## src/rtl/mdio_pkg.sv

```systemverilog
// Shared constants for the MDIO op arbiter: FSM state encodings, PHY register
// addresses and the BMCR command words the control FSMs issue.
package mdio_pkg;

    localparam logic [1:0] ST_IDLE  = 2'd0;
    localparam logic [1:0] ST_ISSUE = 2'd1;
    localparam logic [1:0] ST_WAIT  = 2'd2;
    localparam logic [1:0] ST_RESP  = 2'd3;

    localparam logic [4:0] REG_BMCR  = 5'h00;
    localparam logic [4:0] REG_BMSR  = 5'h01;
    localparam logic [4:0] REG_PHYSR = 5'h1A;

    localparam logic [15:0] BMCR_RST_AN  = 16'h9140;
    localparam logic [15:0] BMCR_100FD   = 16'h2100;
    localparam logic [15:0] BMCR_1000FD  = 16'h0140;

endpackage

```

## src/rtl/mdio_rr_pick.sv

```systemverilog
// Combinational winner selection: optional fixed priority for requester 0,
// otherwise the first valid requester at or above the round-robin pointer.
module mdio_rr_pick
    import mdio_pkg::*;
#(
    parameter int NUM_REQ = 3,
    parameter bit PRIO0   = 1'b1,
    localparam int IDX_W  = $clog2(NUM_REQ)
) (
    input  logic [NUM_REQ-1:0] i_req,
    input  logic [IDX_W-1:0]   i_rr_ptr,
    output logic [NUM_REQ-1:0] o_grant,
    output logic [IDX_W-1:0]   o_idx,
    output logic               o_any
);

    localparam int PW = IDX_W + 1;

    logic [PW-1:0]    w_pos;
    logic [IDX_W-1:0] w_idx;
    logic             w_found;

    always_comb begin
        w_pos   = '0;
        w_idx   = '0;
        w_found = 1'b0;
        // Pointer plus offset never exceeds 2*NUM_REQ-2, so one subtraction wraps it.
        for (int k = 0; k < NUM_REQ; k++) begin
            w_pos = {1'b0, i_rr_ptr} + PW'(k);
            if (w_pos >= PW'(NUM_REQ)) begin
                w_pos = w_pos - PW'(NUM_REQ);
            end
            if (!w_found && i_req[w_pos[IDX_W-1:0]]) begin
                w_found = 1'b1;
                w_idx   = w_pos[IDX_W-1:0];
            end
        end
        if (PRIO0 && i_req[0]) begin
            w_found = 1'b1;
            w_idx   = '0;
        end
    end

    always_comb begin
        o_grant = '0;
        if (w_found) begin
            o_grant[w_idx] = 1'b1;
        end
    end

    assign o_idx = w_idx;
    assign o_any = w_found;

endmodule

```

## src/rtl/mdio_op_arbiter.sv

```systemverilog
// Shares one MDIO master op port among NUM_REQ requesters, one op in flight,
// returning read data or a timeout error to the requester that won the grant.
module mdio_op_arbiter
    import mdio_pkg::*;
#(
    parameter int          NUM_REQ     = 3,
    parameter bit          PRIO0       = 1'b1,
    parameter logic [23:0] TIMEOUT_CNT = 24'd200000
) (
    input  logic                  clk,
    input  logic                  rst,
    input  logic [NUM_REQ-1:0]    req_valid,
    input  logic [NUM_REQ-1:0]    req_rh_wl,
    input  logic [NUM_REQ*5-1:0]  req_addr,
    input  logic [NUM_REQ*16-1:0] req_wr_data,
    output logic [NUM_REQ-1:0]    req_ready,
    output logic [NUM_REQ-1:0]    rsp_valid,
    output logic [15:0]           rsp_rd_data,
    output logic                  rsp_rd_ack,
    output logic                  rsp_err,
    output logic                  busy,
    output logic                  op_exec,
    output logic                  op_rh_wl,
    output logic [4:0]            op_addr,
    output logic [15:0]           op_wr_data,
    input  logic                  op_done,
    input  logic [15:0]           op_rd_data,
    input  logic                  op_rd_ack
);

    localparam int IDX_W = $clog2(NUM_REQ);

    logic [1:0]       r_state;
    logic [IDX_W-1:0] r_rr_ptr;
    logic [IDX_W-1:0] r_owner;
    logic [23:0]      r_cnt;
    logic             r_op_rh_wl;
    logic [4:0]       r_op_addr;
    logic [15:0]      r_op_wr_data;
    logic [15:0]      r_rsp_rd_data;
    logic             r_rsp_rd_ack;
    logic             r_rsp_err;

    logic [NUM_REQ-1:0] w_grant;
    logic [IDX_W-1:0]   w_idx;
    logic               w_any;
    logic               w_start;
    logic               w_timeout;

    mdio_rr_pick #(
        .NUM_REQ (NUM_REQ),
        .PRIO0   (PRIO0)
    ) u_pick (
        .i_req    (req_valid),
        .i_rr_ptr (r_rr_ptr),
        .o_grant  (w_grant),
        .o_idx    (w_idx),
        .o_any    (w_any)
    );

    assign w_start   = (r_state == ST_IDLE) && w_any && !rst;
    assign w_timeout = (r_cnt == TIMEOUT_CNT - 24'd1);

    assign req_ready   = w_start ? w_grant : '0;
    assign busy        = (r_state != ST_IDLE);
    assign op_exec     = (r_state == ST_ISSUE);
    assign op_rh_wl    = r_op_rh_wl;
    assign op_addr     = r_op_addr;
    assign op_wr_data  = r_op_wr_data;
    assign rsp_rd_data = r_rsp_rd_data;
    assign rsp_rd_ack  = r_rsp_rd_ack;
    assign rsp_err     = r_rsp_err;

    always_comb begin
        rsp_valid = '0;
        if (r_state == ST_RESP) begin
            rsp_valid[r_owner] = 1'b1;
        end
    end

    always_ff @(posedge clk) begin
        if (rst) begin
            r_state       <= ST_IDLE;
            r_rr_ptr      <= '0;
            r_owner       <= '0;
            r_cnt         <= '0;
            r_op_rh_wl    <= 1'b0;
            r_op_addr     <= '0;
            r_op_wr_data  <= '0;
            r_rsp_rd_data <= '0;
            r_rsp_rd_ack  <= 1'b0;
            r_rsp_err     <= 1'b0;
        end else begin
            case (r_state)
                ST_IDLE: begin
                    if (w_start) begin
                        r_owner      <= w_idx;
                        r_op_rh_wl   <= req_rh_wl[w_idx];
                        r_op_addr    <= req_addr[5*w_idx +: 5];
                        r_op_wr_data <= req_wr_data[16*w_idx +: 16];
                        r_state      <= ST_ISSUE;
                    end
                end
                ST_ISSUE: begin
                    r_cnt   <= '0;
                    r_state <= ST_WAIT;
                end
                ST_WAIT: begin
                    // A completion in the expiry cycle is still honoured as a normal response.
                    if (op_done) begin
                        r_rsp_rd_data <= r_op_rh_wl ? op_rd_data : 16'h0000;
                        r_rsp_rd_ack  <= op_rd_ack;
                        r_rsp_err     <= 1'b0;
                        r_state       <= ST_RESP;
                    end else if (w_timeout) begin
                        r_rsp_rd_data <= 16'h0000;
                        r_rsp_rd_ack  <= 1'b1;
                        r_rsp_err     <= 1'b1;
                        r_state       <= ST_RESP;
                    end else begin
                        r_cnt <= r_cnt + 24'd1;
                    end
                end
                ST_RESP: begin
                    r_rr_ptr <= (r_owner == IDX_W'(NUM_REQ - 1)) ? '0 : r_owner + 1'b1;
                    r_state  <= ST_IDLE;
                end
                default: r_state <= ST_IDLE;
            endcase
        end
    end

endmodule

```

## config.mk

```make
export PLATFORM = asap7
export DESIGN_NAME = mdio_op_arbiter
export DESIGN_NICKNAME = d
export VERILOG_FILES = /design/src/rtl/mdio_pkg.sv /design/src/rtl/mdio_rr_pick.sv /design/src/rtl/mdio_op_arbiter.sv
export SDC_FILE = /design/constraint.sdc
export NUM_CORES = 1
export LEC_CHECK = 0
export BUFFER_PORTS_ARGS = -buffer_cell BUFx2_ASAP7_75t_R
export CORE_AREA = 0.5 0.5 13.2 13.4
export CORNER = BC
export CTS_CLUSTER_SIZE = 14
export DETAILED_ROUTE_END_ITERATION = 10
export DIE_AREA = 0 0 13.7 13.9
export HOLD_SLACK_MARGIN = 6.0
export PLACE_DENSITY_LB_ADDON = 0.3
export RECOVER_POWER = 100
export SLEW_MARGIN = 25
export SYNTH_ARGS = -nofsm -noshare
export SYNTH_HDL_FRONTEND = slang
export SYNTH_SLANG_ARGS = --single-unit
```

## constraint.sdc

```tcl
# times in ps, capacitances in fF
create_clock -name clk -period 260 [get_ports clk]
set_input_delay 26 -clock clk [delete_from_list [all_inputs] [get_ports clk]]
set_output_delay 26 -clock clk [all_outputs]
set_load 2 [all_outputs]
```

==> impl_metrics.tcl, run 1 <==
set metrics [dict create \
    worst_ep_arrival_time_ps 217 \
    sequential_cell_area_sq_um 20.43 \
    place.detailed.instances 729 \
    core_region_area_sq_um 160.4 \
    post_dp_area_sq_um 73.96 \
    cts_inserted_buffers 9 \
    clkTransAtPathRegs_ps 21 \
    crit_path_end_kind "primary output" \
    holdCritPathClass "input port to flip-flop" \
    leading_post_synthesis_cells_by_cell_area "DFFHQNx1_ASAP7_75t_R (32%), OA21x2_ASAP7_75t_R (9.0%), OA31x2_ASAP7_75t_R (8.0%), AO21x1_ASAP7_75t_R (6.5%), AND3x1_ASAP7_75t_R (6.2%)" \
    final-setup-viol-count 0 \
    synthDominantCellAreaShare 0.3228 \
    cts_root_buffer "BUFx4_ASAP7_75t_R" \
    floorplan.initialDensity 0.3943 \
    maximum_number_of_pins_on_one_net_before_global_route_repair 33 \
    total_power_after_layout_uw 999.1 \
    vias 5297 \
    min_period_ps 243.1 \
    power-per-cell-area_nw_per_um2 12840 \
    postSynthNetCount 614 \
    asyncSetResetFlopFracSynth 0 \
    gr-usage-all-layers 0.08877 \
    finClkSkew_ps 5.195 \
    rows 47 \
    syn-cell-area_sq_um 63.23 \
    detail_route.vias_per_cell 6.879 \
    buffers_on_ports 136 \
    ys_ff_latch 70 \
    cp-start-kind "flip-flop" \
    final_antenna_net_count 0 \
    die_area_sq_um 190.4 \
    synth.most_common_cell "DFFHQNx1_ASAP7_75t_R" \
    filler_cell_count 839 \
    detail_route.iter0.violations 145 \
    yosysTopAreaCell "DFFHQNx1_ASAP7_75t_R" \
    antenna-diode-count 0 \
    critPathKind "flip-flop to primary output" \
    die_w_microns 13.70 \
    route.detailed.drc 0 \
    clkLatencyLatePin_ps 50 \
    outcome "complete, no violations" \
    post-route-cell-area_sq_um 77.81 \
    post-dp-hpwl_microns 1032 \
    multi_input_logic_area_sq_um 36.73 \
    required_ps 234 \
    fmax_mhz 4113 \
    final.setup.tns_ps 0 \
    synthCells 525 \
    number_of_distinct_standard_cells_referenced_by_the_synthesized_netlist 31 \
    critical_path_peak_fanout 12 \
    clock_sinks 70 \
    most_used_standard_cells_in_the_synthesized_netlist "DFFHQNx1_ASAP7_75t_R (70), INVx1_ASAP7_75t_R (67), OA21x2_ASAP7_75t_R (56), AO21x1_ASAP7_75t_R (47), AND3x1_ASAP7_75t_R (45)" \
    tightestPinTransition_ps 117.9 \
    die_h_microns 13.90 \
    wire_length_of_the_first_global_routing_pass_microns 2273 \
    layout_area_overhead_pct 23.06 \
    drtPass1Iterations 2 \
    final_max_slew_viol_count 0 \
    post_route_cells_drive_above_1_share 0.4364 \
    globalplace.congestion 0.5494 \
    final.period_utilization 0.9351 \
    max-clock-path-buffers 2 \
    ir_drop_v 0.003103 \
    cap_viol_max_count 0 \
    yosys_warns 1 \
    ys_dominant_reg_cell "DFFHQNx1_ASAP7_75t_R" \
    setup_repair_after_global_routing_missed_its_margin "no" \
    yosysSeqAreaShare 0.3228 \
    tritoncts "done" \
    grt_overflow 0 \
    ioPinCount 137 \
    ctsHtreeMaxLevel 3 \
    wl_per_cell_microns 1.794 \
    p_leak_nw 45.67 \
    layoutNonFillerInstCount 770 \
    first_global_vias 5149 \
    final_hold_viol_count 0 \
    post_layout_nets 760 \
    drt_wl_total_microns 1381 \
    max_slew_headroom 0.6316 \
    syn-mean-instance-area_sq_um 0.1204 \
]
## layout make-up
type / instances / area share
multi-input combinational: 348 / 0.4720
clock inverter: 7 / 0.01424
inverter: 67 / 0.03766
clock buffer: 9 / 0.01180
timing repair buffer: 175 / 0.1666
tap: 94 / 0.03523
sequential: 70 / 0.2625
## cells in the final DEF (no fill, tap or decap), types with 2 or more instances in the layout
cell,count
BUFx2_ASAP7_75t_R,161
DFFHQNx1_ASAP7_75t_R,69
INVx1_ASAP7_75t_R,67
OA21x2_ASAP7_75t_R,56
AO21x1_ASAP7_75t_R,47
AND3x1_ASAP7_75t_R,45
NOR2x1_ASAP7_75t_R,39
OR3x1_ASAP7_75t_R,39
AND4x1_ASAP7_75t_R,23
OA31x2_ASAP7_75t_R,23
BUFx3_ASAP7_75t_R,14
NAND2x1_ASAP7_75t_R,9
AND2x2_ASAP7_75t_R,9
BUFx4_ASAP7_75t_R,9
AOI21x1_ASAP7_75t_R,8
OAI21x1_ASAP7_75t_R,8
OR5x1_ASAP7_75t_R,6
AND5x1_ASAP7_75t_R,6
OR4x1_ASAP7_75t_R,6
OR2x2_ASAP7_75t_R,5
OA211x2_ASAP7_75t_R,5
INVx3_ASAP7_75t_R,3
NOR3x1_ASAP7_75t_R,2
OR4x2_ASAP7_75t_R,2
AOI211x1_ASAP7_75t_R,2
AOI221x1_ASAP7_75t_R,2
AO221x1_ASAP7_75t_R,2
## flip-flops by register name, indices dropped and copies added (netlist names), 2 cells and up
name / flops
r_cnt: 24
rsp_rd_data: 16
r_state: 2
r_owner: 2
op_wr_data: 16
r_rr_ptr: 2
op_addr: 5
## worst max-delay path: stages, from the launching register on
cell and delay [ps]:
DFFHQNx2_ASAP7_75t_R 48, INVx1_ASAP7_75t_R 17, OR3x1_ASAP7_75t_R 32, NOR2x1_ASAP7_75t_R 15
BUFx3_ASAP7_75t_R 23, AND2x2_ASAP7_75t_R 18, BUFx2_ASAP7_75t_R 15
## repair_timing
action	4_1_cts	5_1_grt
setup endpoints to repair	0	1
hold endpoints to repair	17	6
setup buffers	0	2
hold buffers	17	6
gates resized for setup	0	1
## cell families (layout without fill, tap and decap cells)
kind of cell	Yosys count	after routing	synth area share
buf+inv	107	258	0.09615
flops	70	70	0.3228
simple gates	193	193	0.2845
xor+xnor	1	1	0.002536
compound gates	154	154	0.2940
## worst paths after layout
path | start | endpoint | slack [ps] | cells after the start
worst max-delay path | r_state[0]$_SDFFE_PP0P_ | req_ready[2] | 17 | 6
worst min-delay path | op_rd_data[9] | rsp_rd_data[9]$_SDFFE_PP0P_ | 8 | 4
worst max register to register | r_cnt[4]$_SDFFE_PP0P_ | r_cnt[23]$_SDFFE_PP0P_ | 27 | 5
worst min register to register | rsp_rd_ack$_SDFFE_PP0P_ | rsp_rd_ack$_SDFFE_PP0P_ | 42 | 1
## metrics by stage
| step | hold slack [ps] | utilization | worst slack (ps) |
|---|---|---|---|
| global route | 6.112 | 0.4853 | 7.013 |
| floorplan | 37.92 | - | 40.98 |
| finish | 8.263 | 0.4853 | 16.88 |
| CTS | 7.810 | 0.4816 | 2.096 |
| detailed placement | 40.96 | 0.4613 | 28.29 |
| global placement | 39.56 | 0.4613 | 30.87 |
## where the power goes
group	internal (mW)	switching [mW]	total, mW
clock	0.104	0.174	0.278
combinational	0.138	0.128	0.266
sequential	0.446	0.00987	0.455
total	0.688	0.312	0.999
## routing by layer
| layer | part of all wire | global-route usage | wire, microns |
|---|---|---|---|
| M2 | 0.38 | 0.1919 | 528 |
| M3 | 0.48 | 0.1767 | 662 |
| M4 | 0.11 | 0.04272 | 154 |
| M5 | 0.025 | 0.02020 | 35 |
| M6 | 0 | 0 | 0 |
| M7 | 0 | 0 | 0 |
Note: power is estimated with default switching activity, not from simulation.
==> run 2: changes to the inputs <==
Settings changed: CORE_AREA 0.5 0.5 13.2 13.4 to 1 1 13.7 13.9, DIE_AREA 0 0 13.7 13.9 to 0 0 14.7 14.9.
==> impl_metrics.tcl, run 2 (synthesis gave the netlist of run 1 again) <==
set metrics [dict create \
    rows 47 \
    holdCritPathClass "input port to flip-flop" \
    required_ps 234 \
    hold_depth 4 \
    final.period_utilization 0.9473 \
    tightestPinTransition_ps 117.7 \
    worst_ep_arrival_time_ps 220 \
    route.detailed.drc 0 \
    detail_route.vias_per_cell 6.991 \
    post-dp-hpwl_microns 1108 \
    gr-usage-all-layers 0.08192 \
    clock_sinks 70 \
    max_slew_headroom 0.6323 \
    final_hold_viol_count 0 \
    final_core_utilization 0.4846 \
    layout_commonest_cell "BUFx2_ASAP7_75t_R" \
    final.setup.tns_ps 0 \
    filler_cell_count 834 \
    first_global_vias 5029 \
    tritoncts "done" \
    total_power_after_layout_mw 1.049 \
    clkTransAtPathRegs_ps 20 \
    ir_drop_v 0.003362 \
    buffers_on_ports 136 \
    crit_path_end_kind "primary output" \
    antenna-diode-count 0 \
    vias 5355 \
    placement.setup.worst_slack_ps 30.08 \
    finClkSkew_ps 3.043 \
    min_period_ps 246.3 \
    max-clock-path-buffers 2 \
    multi_input_logic_area_sq_um 36.89 \
    ctsHtreeMaxLevel 3 \
    wl_per_cell_microns 1.918 \
    power-per-cell-area_nw_per_um2 13500 \
    fmax_mhz 4060 \
    die_h_microns 14.90 \
    sequential_cell_area_sq_um 20.43 \
    cts_inserted_buffers 9 \
    drt_wl_total_microns 1469 \
    ff2ff_path_depth 5 \
    critical_path_peak_fanout 13 \
    outcome "complete, no violations" \
    ioPinCount 137 \
    setup_repair_after_global_routing_missed_its_margin "no" \
    layout_setup_ws_ps 13.69 \
    die_w_microns 14.70 \
    wire_length_of_the_first_global_routing_pass_microns 2384 \
    final_max_slew_viol_count 0 \
    layout.cells.most_common_list "BUFx2_ASAP7_75t_R (160), DFFHQNx1_ASAP7_75t_R (69), INVx1_ASAP7_75t_R (67), OA21x2_ASAP7_75t_R (57), AO21x1_ASAP7_75t_R (47)" \
    final_antenna_net_count 0 \
    timing.hold.worst_endpoint "rsp_rd_data[7]$_SDFFE_PP0P_" \
    final-setup-viol-count 0 \
    post_route_cells_drive_above_1_share 0.4345 \
    max_flop_register "r_cnt" \
    post_layout_nets 756 \
    worst_r2r_startpoint "r_cnt[4]$_SDFFE_PP0P_" \
    layout_area_overhead_pct 22.90 \
    internal_reg_to_reg_setup_slack_ps 27 \
    critPathKind "flip-flop to primary output" \
    maximum_number_of_pins_on_one_net_before_global_route_repair 31 \
    holdWs_ps 9.508 \
    die_area_sq_um 219.0 \
    floorplan.initialDensity 0.3943 \
    holdCritStartpoint "op_rd_data[7]" \
    drtPass1Iterations 4 \
    cp-start-kind "flip-flop" \
    detail_route.iter0.violations 116 \
    cap_viol_max_count 0 \
    largest_register_ff_count 24 \
    reg2reg_to "r_cnt[23]$_SDFFE_PP0P_" \
    globalplace.congestion 0.5618 \
    grt_overflow 0 \
    clkLatencyLatePin_ps 48 \
    p_leak_nw 45.89 \
    core_region_area_sq_um 160.4 \
    cts_root_buffer "BUFx4_ASAP7_75t_R" \
]
==> run 2: worst max-delay path, stage by stage (launching register included) <==
cell and delay, ps:
DFFHQNx2_ASAP7_75t_R 52, INVx1_ASAP7_75t_R 18, OR3x1_ASAP7_75t_R 35, NOR2x2_ASAP7_75t_R 25, AND3x1_ASAP7_75t_R 23, BUFx2_ASAP7_75t_R 17
==> run 2: where the power goes <==
part	internal [mW]	total, mW	switching, mW
clock	0.153	0.329	0.177
sequential	0.446	0.456	0.0105
combinational	0.136	0.263	0.128
total	0.734	1.05	0.315
==> run 2: layout make-up <==
| class | instances | share of cell area |
|---|---|---|
| Clock buffer | 10 | 0.01745 |
| Clock inverter | 6 | 0.01069 |
| Tap cell | 94 | 0.03527 |
| Timing Repair Buffer | 170 | 0.1614 |
| Inverter | 67 | 0.03771 |
| Multi-Input combinational cell | 349 | 0.4747 |
| Sequential cell | 70 | 0.2629 |
==> run 2: routing by layer <==
metal | wire, microns | vias up | track usage
M1 | - | 2138 | -
M2 | 572 | 2809 | 0.1788
M3 | 653 | 341 | 0.1478
M4 | 192 | 67 | 0.05108
M5 | 50 | 0 | 0.02641
M6 | 0 | 0 | 0
M7 | 0 | - | 0
==> run 2: repair_timing <==
action	4_1_cts	5_1_grt
hold endpoints to repair	21	0
gates resized for setup	1	1
hold buffers	20	0
gates cloned	0	1
setup buffers	0	0
pin swaps	0	0
endpoints found under the setup margin	2	2
==> run 2: how the worst max path moves through the flow <==
stage,cells past startpoint,slack (ps),to,startpoint
final,5,14,req_ready[1],r_state[0]$_SDFFE_PP0P_
after floorplan,6,41,r_cnt[23]$_SDFFE_PP0P_,r_cnt[0]$_SDFFE_PP0P_
after global routing,5,2,req_ready[1],r_state[0]$_SDFFE_PP0P_
after CTS,5,4,req_ready[1],r_state[0]$_SDFFE_PP0P_
after global placement,5,31,r_cnt[23]$_SDFFE_PP0P_,r_cnt[4]$_SDFFE_PP0P_
after detailed placement,5,30,r_cnt[23]$_SDFFE_PP0P_,r_cnt[4]$_SDFFE_PP0P_
==> run 2: metrics by stage <==
stage | instance area [sq um] | cells
finish | 77.71 | 766
global route | 77.71 | 766
CTS | 77.73 | 765
detailed placement | 74.02 | 729
global placement | 74.02 | 729
floorplan | 63.23 | 525
==> run 3: changes to the inputs <==
Settings changed: ABC_CLOCK_PERIOD_IN_PS set to 260, PLACE_DENSITY set to 0.7, PLACE_DENSITY_LB_ADDON 0.3 to unset.
==> impl_metrics.tcl, run 3 (synthesis gave the netlist of run 1 again) <==
set metrics [dict create \
    holdWs_ps 11.05 \
    core_region_area_sq_um 160.4 \
    globalplace.congestion 0.5603 \
    p_leak_nw 46.48 \
    layout.cells.most_common_list "BUFx2_ASAP7_75t_R (156), DFFHQNx1_ASAP7_75t_R (68), INVx1_ASAP7_75t_R (67), OA21x2_ASAP7_75t_R (56), AO21x1_ASAP7_75t_R (47)" \
    place.detailed.instances 728 \
    post-route-cell-area_sq_um 77.87 \
    holdCritPathClass "input port to flip-flop" \
    hold_depth 4 \
    outcome "complete, no violations" \
    max-clock-path-buffers 2 \
    first_global_vias 5193 \
    critical_path_peak_fanout 13 \
    cp_num_cells 6 \
    final-setup-viol-count 0 \
    power-per-cell-area_nw_per_um2 14660 \
    layout_setup_ws_ps 11.24 \
    ctsHtreeMaxLevel 3 \
    worst_ep_arrival_time_ps 223 \
    antenna-diode-count 0 \
    setup_repair_after_global_routing_missed_its_margin "no" \
    final_max_slew_viol_count 0 \
    total_power_after_layout_mw 1.142 \
    cp-start-kind "flip-flop" \
    crit_path_top_delay_cell "DFFHQNx2_ASAP7_75t_R" \
    cts_root_buffer "BUFx4_ASAP7_75t_R" \
    max_flop_register "r_cnt" \
    clock_sinks 70 \
    largest_register_ff_count 24 \
    crit_path_max_incr_delay_ps 52 \
    post_layout_nets 753 \
    cap_viol_max_count 0 \
    grt_overflow 0 \
    clkTransAtPathRegs_ps 19 \
    floorplan.initialDensity 0.3943 \
    tightestPinTransition_ps 118.3 \
    gr-usage-all-layers 0.08088 \
    post_dp_area_sq_um 73.88 \
    crit_path_end_kind "primary output" \
    timing.critical_path.cells "INVx1 -> OR3x1 -> NOR2x1 -> BUFx3 -> AND2x2 -> BUFx2" \
    detail_route.vias_per_cell 6.971 \
    maximum_number_of_pins_on_one_net_before_global_route_repair 31 \
    fmax_mhz 4020 \
    final_antenna_net_count 0 \
    final.setup.tns_ps 0 \
    max_slew_headroom 0.6304 \
    min_period_ps 248.8 \
    detail_route.iter0.violations 105 \
    final_core_utilization 0.4856 \
    route.detailed.drc 0 \
    clkLatencyLatePin_ps 47 \
    wl_per_cell_microns 1.900 \
    timing.critical_path.buf_inv 3 \
    critPathKind "flip-flop to primary output" \
    post_route_cells_drive_above_1_share 0.4311 \
    buffers_on_ports 136 \
    layoutNonFillerInstCount 762 \
    ff2ff_path_depth 5 \
    drtPass1Iterations 4 \
    required_ps 234 \
    placement.setup.worst_slack_ps 28.88 \
    delay_heaviest_family_cp "simple AND/OR/NAND/NOR gates" \
    rows 47 \
    die_w_microns 14.70 \
    vias 5312 \
    final_hold_viol_count 0 \
    drt_wl_total_microns 1448 \
    layout_commonest_cell "BUFx2_ASAP7_75t_R" \
    ioPinCount 137 \
    die_h_microns 14.90 \
    cts_inserted_buffers 9 \
    layout_area_overhead_pct 23.15 \
    die_area_sq_um 219.0 \
    tritoncts "done" \
    wire_length_of_the_first_global_routing_pass_microns 2360 \
    ir_drop_v 0.004391 \
    final.period_utilization 0.9568 \
    finClkSkew_ps 2.490 \
    post-dp-hpwl_microns 1106 \
]
[run 3: final timing paths]
| path | slack [ps] | end | from |
|---|---|---|---|
| setup / recovery | 11 | req_ready[2] | r_state[0]$_SDFFE_PP0P_ |
| hold / removal | 11 | rsp_rd_data[11]$_SDFFE_PP0P_ | op_rd_data[11] |
| setup reg to reg | 29 | r_cnt[23]$_SDFFE_PP0P_ | r_cnt[4]$_SDFFE_PP0P_ |
| hold reg to reg | 40 | rsp_err$_SDFFE_PP0P_ | rsp_err$_SDFFE_PP0P_ |
[run 3: worst min-delay path: stages]
cell and delay [ps]:
BUFx2_ASAP7_75t_R 10, BUFx2_ASAP7_75t_R 12, AND4x1_ASAP7_75t_R 11, AO21x1_ASAP7_75t_R 12
[run 3: power by group]
| part | switching [mW] | internal, mW |
|---|---|---|
| registers | 0.0107 | 0.447 |
| logic | 0.127 | 0.135 |
| clock network | 0.156 | 0.265 |
| total | 0.294 | 0.847 |
[run 3: routing by layer]
metal	track usage	vias to the layer above	routed length, microns
M5	0.02976	0	60
M4	0.05145	73	211
M6	0	0	0
M2	0.1671	2742	523
M7	0	-	0
M1	-	2129	-
M3	0.1502	368	653
[run 3: final cells by class]
type                    instances  area, sq um
flip-flops and latches         70        20.44
clock buffers                  14        2.493
multi-input cells             348        36.73
inverters                      67        2.931
repair buffers                168        12.42
well taps                      94        2.741
clock inverters                 1       0.1166
fillers                       824        82.48
[run 3: what timing repair did]
action,in CTS,in global routing
setup buffers,0,1
hold buffers,18,0
endpoints found under the setup margin,0,1
resized for setup,0,2
endpoints found under the hold margin,18,0
